$ cat config.mk
export PLATFORM = ihp-sg13g2
export DESIGN_NAME = ex_alu_md
export DESIGN_NICKNAME = d
export VERILOG_FILES = /design/src/rtl/ex_alu_md.sv
export SDC_FILE = /design/constraint.sdc
export NUM_CORES = 2
export LEC_CHECK = 0
export BUFFER_PORTS_ARGS = -buffer_cell sg13g2_buf_2
export CORE_AREA = 18 18 295 326
export DETAILED_ROUTE_END_ITERATION = 10
export DIE_AREA = 0 0 313 344
export PLACE_DENSITY = 0.78
export SYNTH_ARGS = -nofsm -noshare
export SYNTH_HDL_FRONTEND = slang
export SYNTH_SLANG_ARGS = --single-unit
$ cat constraint.sdc
create_clock -name clk -period 9.3 [get_ports clk]
set_input_delay 1.395 -clock clk [delete_from_list [all_inputs] [get_ports clk]]
set_output_delay 1.395 -clock clk [all_outputs]
set_load 0.005 [all_outputs]
$ cat src/rtl/ex_alu_md.sv
// Execute-stage integer ALU with iterative multiply/divide unit.
// Simple ops finish in one cycle. MUL*/DIV* ops iterate XLEN cycles on operand magnitudes.
module ex_alu_md #(
    parameter int XLEN  = 32,
    parameter int TID_W = 2
) (
    input  logic             clk,
    input  logic             rst,
    input  logic             flush,
    input  logic             in_valid,
    output logic             in_ready,
    input  logic [4:0]       in_op,
    input  logic [XLEN-1:0]  in_op1,
    input  logic [XLEN-1:0]  in_op2,
    input  logic [TID_W-1:0] in_tid,
    input  logic [4:0]       in_rd_addr,
    input  logic             in_rd_wen,
    output logic             out_valid,
    input  logic             out_ready,
    output logic [XLEN-1:0]  out_data,
    output logic [TID_W-1:0] out_tid,
    output logic [4:0]       out_rd_addr,
    output logic             out_rd_wen,
    output logic             busy,
    output logic [1:0]       fsm_state
);
    // Handshake: a request transfers on a rising edge where in_valid && in_ready;
    // a result transfers on a rising edge where out_valid && out_ready. out_* hold
    // stable while out_valid is high and out_ready is low. flush overrides both.
    typedef enum logic [1:0] {IDLE = 2'd0, MUL = 2'd1, DIV = 2'd2, DONE = 2'd3} state_t;

    localparam int SHW = $clog2(XLEN);
    localparam logic [4:0] OP_ADD = 5'd0,  OP_SUB = 5'd1,  OP_SLL = 5'd2,  OP_SLT = 5'd3;
    localparam logic [4:0] OP_SLTU = 5'd4, OP_XOR = 5'd5,  OP_SRL = 5'd6,  OP_SRA = 5'd7;
    localparam logic [4:0] OP_OR = 5'd8,   OP_AND = 5'd9,  OP_MUL = 5'd10, OP_MULH = 5'd11;
    localparam logic [4:0] OP_MULHSU = 5'd12, OP_MULHU = 5'd13, OP_DIV = 5'd14;
    localparam logic [4:0] OP_DIVU = 5'd15,   OP_REM = 5'd16,   OP_REMU = 5'd17;

    state_t            state;
    logic [SHW-1:0]    cnt;
    logic [4:0]        op_q;
    logic [TID_W-1:0]  tid_q;
    logic [4:0]        rd_q;
    logic              wen_q;
    logic              neg_q, rneg_q;
    logic [XLEN-1:0]   hi, lo, md;

    assign in_ready  = (state == IDLE) && !flush;
    assign busy      = (state == MUL) || (state == DIV);
    assign fsm_state = state;

    // Single-cycle results, computed straight from the request ports.
    logic [SHW-1:0]   shamt;
    logic [XLEN-1:0]  sra_res, simple_res;
    always_comb begin
        shamt      = in_op2[SHW-1:0];
        sra_res    = $signed(in_op1) >>> shamt;
        simple_res = '0;
        case (in_op)
            OP_ADD:  simple_res = in_op1 + in_op2;
            OP_SUB:  simple_res = in_op1 - in_op2;
            OP_SLL:  simple_res = in_op1 << shamt;
            OP_SLT:  simple_res = {{(XLEN-1){1'b0}}, $signed(in_op1) < $signed(in_op2)};
            OP_SLTU: simple_res = {{(XLEN-1){1'b0}}, in_op1 < in_op2};
            OP_XOR:  simple_res = in_op1 ^ in_op2;
            OP_SRL:  simple_res = in_op1 >> shamt;
            OP_SRA:  simple_res = sra_res;
            OP_OR:   simple_res = in_op1 | in_op2;
            OP_AND:  simple_res = in_op1 & in_op2;
            default: simple_res = '0;
        endcase
    end

    logic             is_mul, is_div, a_sgn, b_sgn, a_neg, b_neg, div_zero, div_ovf;
    logic [XLEN-1:0]  a_mag, b_mag, bypass_res;
    always_comb begin
        is_mul   = (in_op >= OP_MUL) && (in_op <= OP_MULHU);
        is_div   = (in_op >= OP_DIV) && (in_op <= OP_REMU);
        a_sgn    = (in_op == OP_MUL) || (in_op == OP_MULH) || (in_op == OP_MULHSU) ||
                   (in_op == OP_DIV) || (in_op == OP_REM);
        b_sgn    = (in_op == OP_MUL) || (in_op == OP_MULH) || (in_op == OP_DIV) || (in_op == OP_REM);
        a_neg    = a_sgn && in_op1[XLEN-1];
        b_neg    = b_sgn && in_op2[XLEN-1];
        a_mag    = a_neg ? -in_op1 : in_op1;
        b_mag    = b_neg ? -in_op2 : in_op2;
        div_zero = (in_op2 == '0);
        div_ovf  = ((in_op == OP_DIV) || (in_op == OP_REM)) &&
                   (in_op1 == {1'b1, {(XLEN-1){1'b0}}}) && (&in_op2);
        if (div_zero)
            bypass_res = ((in_op == OP_DIV) || (in_op == OP_DIVU)) ? '1 : in_op1;
        else
            bypass_res = (in_op == OP_DIV) ? in_op1 : '0;
    end

    // One iteration step; the final step's results feed the output register directly.
    logic [XLEN:0]      mul_sum, div_sh;
    logic               div_ok;
    logic [XLEN-1:0]    mul_hi_n, mul_lo_n, div_hi_n, div_lo_n, quo, rem, mul_res, div_res;
    logic [2*XLEN-1:0]  prod, prod_s;
    always_comb begin
        mul_sum  = {1'b0, hi} + (lo[0] ? {1'b0, md} : '0);
        mul_hi_n = mul_sum[XLEN:1];
        mul_lo_n = {mul_sum[0], lo[XLEN-1:1]};
        div_sh   = {hi, lo[XLEN-1]};
        div_ok   = (div_sh >= {1'b0, md});
        div_hi_n = div_ok ? (div_sh[XLEN-1:0] - md) : div_sh[XLEN-1:0];
        div_lo_n = {lo[XLEN-2:0], div_ok};
        prod     = {mul_hi_n, mul_lo_n};
        prod_s   = neg_q ? -prod : prod;
        mul_res  = (op_q == OP_MUL) ? prod_s[XLEN-1:0] : prod_s[2*XLEN-1:XLEN];
        quo      = neg_q ? -div_lo_n : div_lo_n;
        rem      = rneg_q ? -div_hi_n : div_hi_n;
        div_res  = ((op_q == OP_DIV) || (op_q == OP_DIVU)) ? quo : rem;
    end

    always_ff @(posedge clk or posedge rst) begin
        if (rst) begin
            state <= IDLE;   cnt <= '0;       op_q <= '0;  tid_q <= '0;
            rd_q <= '0;      wen_q <= 1'b0;   neg_q <= 1'b0; rneg_q <= 1'b0;
            hi <= '0;        lo <= '0;        md <= '0;
            out_valid <= 1'b0; out_data <= '0; out_tid <= '0;
            out_rd_addr <= '0; out_rd_wen <= 1'b0;
        end else if (flush) begin
            state     <= IDLE;
            cnt       <= '0;
            out_valid <= 1'b0;
        end else begin
            case (state)
                IDLE: if (in_valid && in_ready) begin
                    op_q  <= in_op;
                    tid_q <= in_tid;
                    rd_q  <= in_rd_addr;
                    wen_q <= in_rd_wen;
                    cnt   <= '0;
                    if (is_mul) begin
                        hi <= '0; lo <= b_mag; md <= a_mag;
                        neg_q <= a_neg ^ b_neg;
                        state <= MUL;
                    end else if (is_div && !div_zero && !div_ovf) begin
                        hi <= '0; lo <= a_mag; md <= b_mag;
                        neg_q  <= a_neg ^ b_neg;
                        rneg_q <= a_neg;
                        state  <= DIV;
                    end else begin
                        out_data    <= is_div ? bypass_res : simple_res;
                        out_tid     <= in_tid;
                        out_rd_addr <= in_rd_addr;
                        out_rd_wen  <= (in_op <= OP_REMU) && in_rd_wen;
                        out_valid   <= 1'b1;
                        state       <= DONE;
                    end
                end
                MUL, DIV: begin
                    hi  <= (state == MUL) ? mul_hi_n : div_hi_n;
                    lo  <= (state == MUL) ? mul_lo_n : div_lo_n;
                    cnt <= cnt + 1'b1;
                    if (cnt == SHW'(XLEN-1)) begin
                        out_data    <= (state == MUL) ? mul_res : div_res;
                        out_tid     <= tid_q;
                        out_rd_addr <= rd_q;
                        out_rd_wen  <= wen_q;
                        out_valid   <= 1'b1;
                        state       <= DONE;
                    end
                end
                DONE: if (out_ready) begin
                    out_valid <= 1'b0;
                    state     <= IDLE;
                end
                default: state <= IDLE;
            endcase
        end
    end
endmodule
==> summary.md <==
| Metric | Value |
|---|---|
| Area Growth Syn to Fin | `4.28%` |
| Most frequent cells in the layout | `564 x nor2_1, 497 x buf_1, 488 x a21oi_1` |
| Util after Layout | `61.8%` |
| Htree depth | `5` |
| Overall die width | `313 um` |
| Final ANT Viol Nets | `0` |
| Remaining DRCs | `0` |
| Synth Area per Inst | `10.9 um2` |
| # placed instances | `4599` |
| Clock share of power | `14.3%` |
| Post-synth top area share | `15.5%` |
| Distinct cell type count after synthesis | `36` |
| Diodes inserted | `0` |
| Worst Path Required | `9.47 ns` |
| Final period utilization | `57.6%` |
| Cts repair resizes | `0` |
| Max-fanout violation count | `1` |
| Hold_buf cts | `0` |
| Share of cells above drive strength 1 | `4.02%` |
| Final Hold Viols | `0` |
| Largest net degree at the start of global routing | `17` |
| Final setup TNS | `0 ns` |
| GRT Residual Overflow | `0` |
| Max Fclk | `187 MHz` |
| Syn nets | `4681` |
| Metal4 routed WL | `23.6 mm` |
| First-pass GRT wire length | `216 mm` |
| # Taps | `0` |
| RePlAce Congestion | `0.686` |
| 1st-iter DRT viols | `3643` |
| Post-CTS Setup Inserts | `0` |
| Final WL | `144 mm` |
| Combinational Power Share | `62.3%` |
| Layout Skew | `0.0314 ns` |
| Initial Utilization | `59.2%` |
| Finished Cell Area | `52300 um2` |
| Chip Height | `344 um` |
| HP Class | `flop to flop` |
| WS Path Type | `primary input to flop` |
| Syn Inst Count | `4599` |
| Critical Path Fanout Max | `8` |
| Period minus WS final | `5.36 ns` |
| Clock tree root buffer cell | `buf_16` |
| Yosys warnings | `1` |
| Placed Instance Area | `50100 um2` |
| Pins over their slew limit | `0` |
| Port Buffer Count | `126` |
| CP Capture Type | `flop` |
| Final setup fails | `0` |
| Violated checks | `fanout limit` |
| Nets | `4732` |
| Layout Cells excl Fill | `4649` |
| Hold endpoint | `out_data[29]` |
| DP HPWL | `119 mm` |
| R2R Setup Slk | `4.64 ns` |
| WL Metal3 | `57.5 mm` |
| Min-delay src | `out_data[29]` |
| Vias in the first global route | `30657` |
| Initial antenna violation count | `0` |
| Final Power | `0.00732 W` |
| Switching pwr | `0.00350 W` |
| Reg-to-reg startpoint | `hi[5]` |
| Internal power | `0.00382 W` |
| Die ar. | `108000 um2` |
| Syn Std Cell Area | `50100 um2` |
| Leak Pwr | `2240 nW` |
| Via count | `34220` |
| Sw frac | `47.8%` |
| Via/cell ratio | `7.36` |
| Startpoint Class | `primary input` |
| RSZ-0062 raised after global routing | `no` |
| Crit path DAT | `5.52 ns` |
| Max_cap viols | `0` |
| Seq/Total Area, Yosys | `15.5%` |
| Clock latency on the worst-skew pair | `0.31 ns` |
| Ys flop type | `dfrbpq_1` |
| Cell Rows | `81` |
| CTS tree | `done` |
| Max Root-Sink Buffers | `3` |
| GR Util All Layers | `17.0%` |
| Drt first pass iters | `6` |
| Cell count of the worst reg-to-reg path | `21` |
| RR Endpoint | `out_data[28]` |
| WL per Instance | `31.0 um` |
| Rel. slew slack | `71.8%` |
| Flop pwr share | `23.4%` |
| Synth area leaders | `dfrbpq_1 16%, a21oi_1 8.8%, o21ai_1 8.5%` |
| Status | `complete, but fails checks` |
| Num CTS Buffers | `49` |
| Pwr/cell area | `140 nW/um2` |
| Max IR drop VDD | `0.00534 V` |
| Worst slew pin tran | `0.708 ns` |
| Most common cell after layout, fill and taps aside | `nor2_1` |
| Area leader, netlist | `dfrbpq_1` |
| Clock Sinks | `159` |
| Clk slew on worst S/H paths | `0.02 ns` |
| WHS Path Cells | `2` |
| Metal2 wire length | `62.7 mm` |
| Synth Register Bits | `159` |
| Core area | `84700 um2` |
| Top Ports | `127` |
-- Yosys cell counts (all sizes together) (106+ instances only) --
cell	instances
nand2	433
nand2b	113
mux2	158
a21oi	489
xnor2	229
a21o	106
buf	623
nand3	134
nor2	565
nor3	194
a221oi	138
dfrbpq	159
inv	157
o21ai	469
-- cell families after synthesis --
| group | Yosys count | synth area share, % |
|---|---|---|
| AO/OA/AOI/OAI | 1303 | 26.2 |
| XOR/XNOR | 293 | 8.48 |
| AND/OR/NAND/NOR | 1900 | 32.3 |
| multiplexers | 164 | 6.17 |
| buffers and inverters | 780 | 11.3 |
| flip-flops | 159 | 15.5 |
-- stage by stage --
| stage | worst slack [ns] | hold WS [ns] |
|---|---|---|
| after CTS | 4.13 | 0.295 |
| after global placement | 3.93 | 0.275 |
| after global routing | 3.74 | 0.310 |
| after floorplan | 4.99 | 0.260 |
| final | 3.94 | 0.291 |
| after detailed placement | 3.80 | 0.288 |
-- worst max-delay path, cell delays in order --
cell      delay (ns)
buf_2           0.07
nor4_1          0.59
nand4_1         0.27
nor4_1          0.26
and4_1          0.28
and4_1          0.26
nand4_1         0.19
nor4_1          0.20
nand2b_1        0.17
or3_1           0.18
nand3_1         0.10
and2_1          0.15
or2_1           0.19
a21oi_1         0.26
buf_1           0.17
buf_1           0.17
buf_1           0.17
buf_1           0.16
buf_1           0.15
nor2_1          0.08
a21oi_1         0.04
-- final cells by class --
cell class	instances	area, um2
multi-input cells	3660	36700
fillers	4879	32400
flip-flops and latches	159	7790
repair buffers	623	4750
clock buffers	49	2220
inverters	157	855
clock inverters	1	5.44
-- sequential cells by signal, summed over array words and instances, names as in the netlist --
name and cells:
rd_q 5, neg_q 1, fsm_state 2, tid_q 2
wen_q 1, cnt 5, out_rd_wen 1, md 32
out_data 32, lo 32, hi 32, op_q 5
out_valid 1, rneg_q 1, out_rd_addr 5, out_tid 2
-- power by group through the flow --
| stage | Combinational [W] | Clock, W | Sequential [W] |
|---|---|---|---|
| 2_1_floorplan | 0.00351 | 0 | 0.00146 |
| 3_3_place_gp | 0.00430 | 0 | 0.00171 |
| 3_5_place_dp | 0.00437 | 0 | 0.00171 |
| 4_1_cts | 0.00444 | 0.00105 | 0.00171 |
| 5_1_grt | 0.00496 | 0.00108 | 0.00175 |
| 6_report | 0.00456 | 0.00105 | 0.00171 |
-- metal layers --
layer   share of wire, %  track usage, %
Metal5              0.34               0
Metal4                16            4.44
Metal3                40            23.9
Metal2                43            42.1
-- how the worst max path moves through the flow --
| stage | slack [ns] | depth (start not counted) | start | end |
|---|---|---|---|---|
| final | 3.94 | 21 | in_op2[0] | lo[12] |
| after global placement | 3.93 | 21 | in_op2[0] | lo[12] |
| after floorplan | 4.99 | 1 | rst | cnt[0] |
| after CTS | 4.13 | 21 | in_op2[0] | lo[12] |
| after detailed placement | 3.80 | 21 | in_op2[0] | hi[2] |
| after global routing | 3.74 | 21 | in_op2[0] | hi[3] |
No activity file was read; power rests on OpenSTA's default activity.
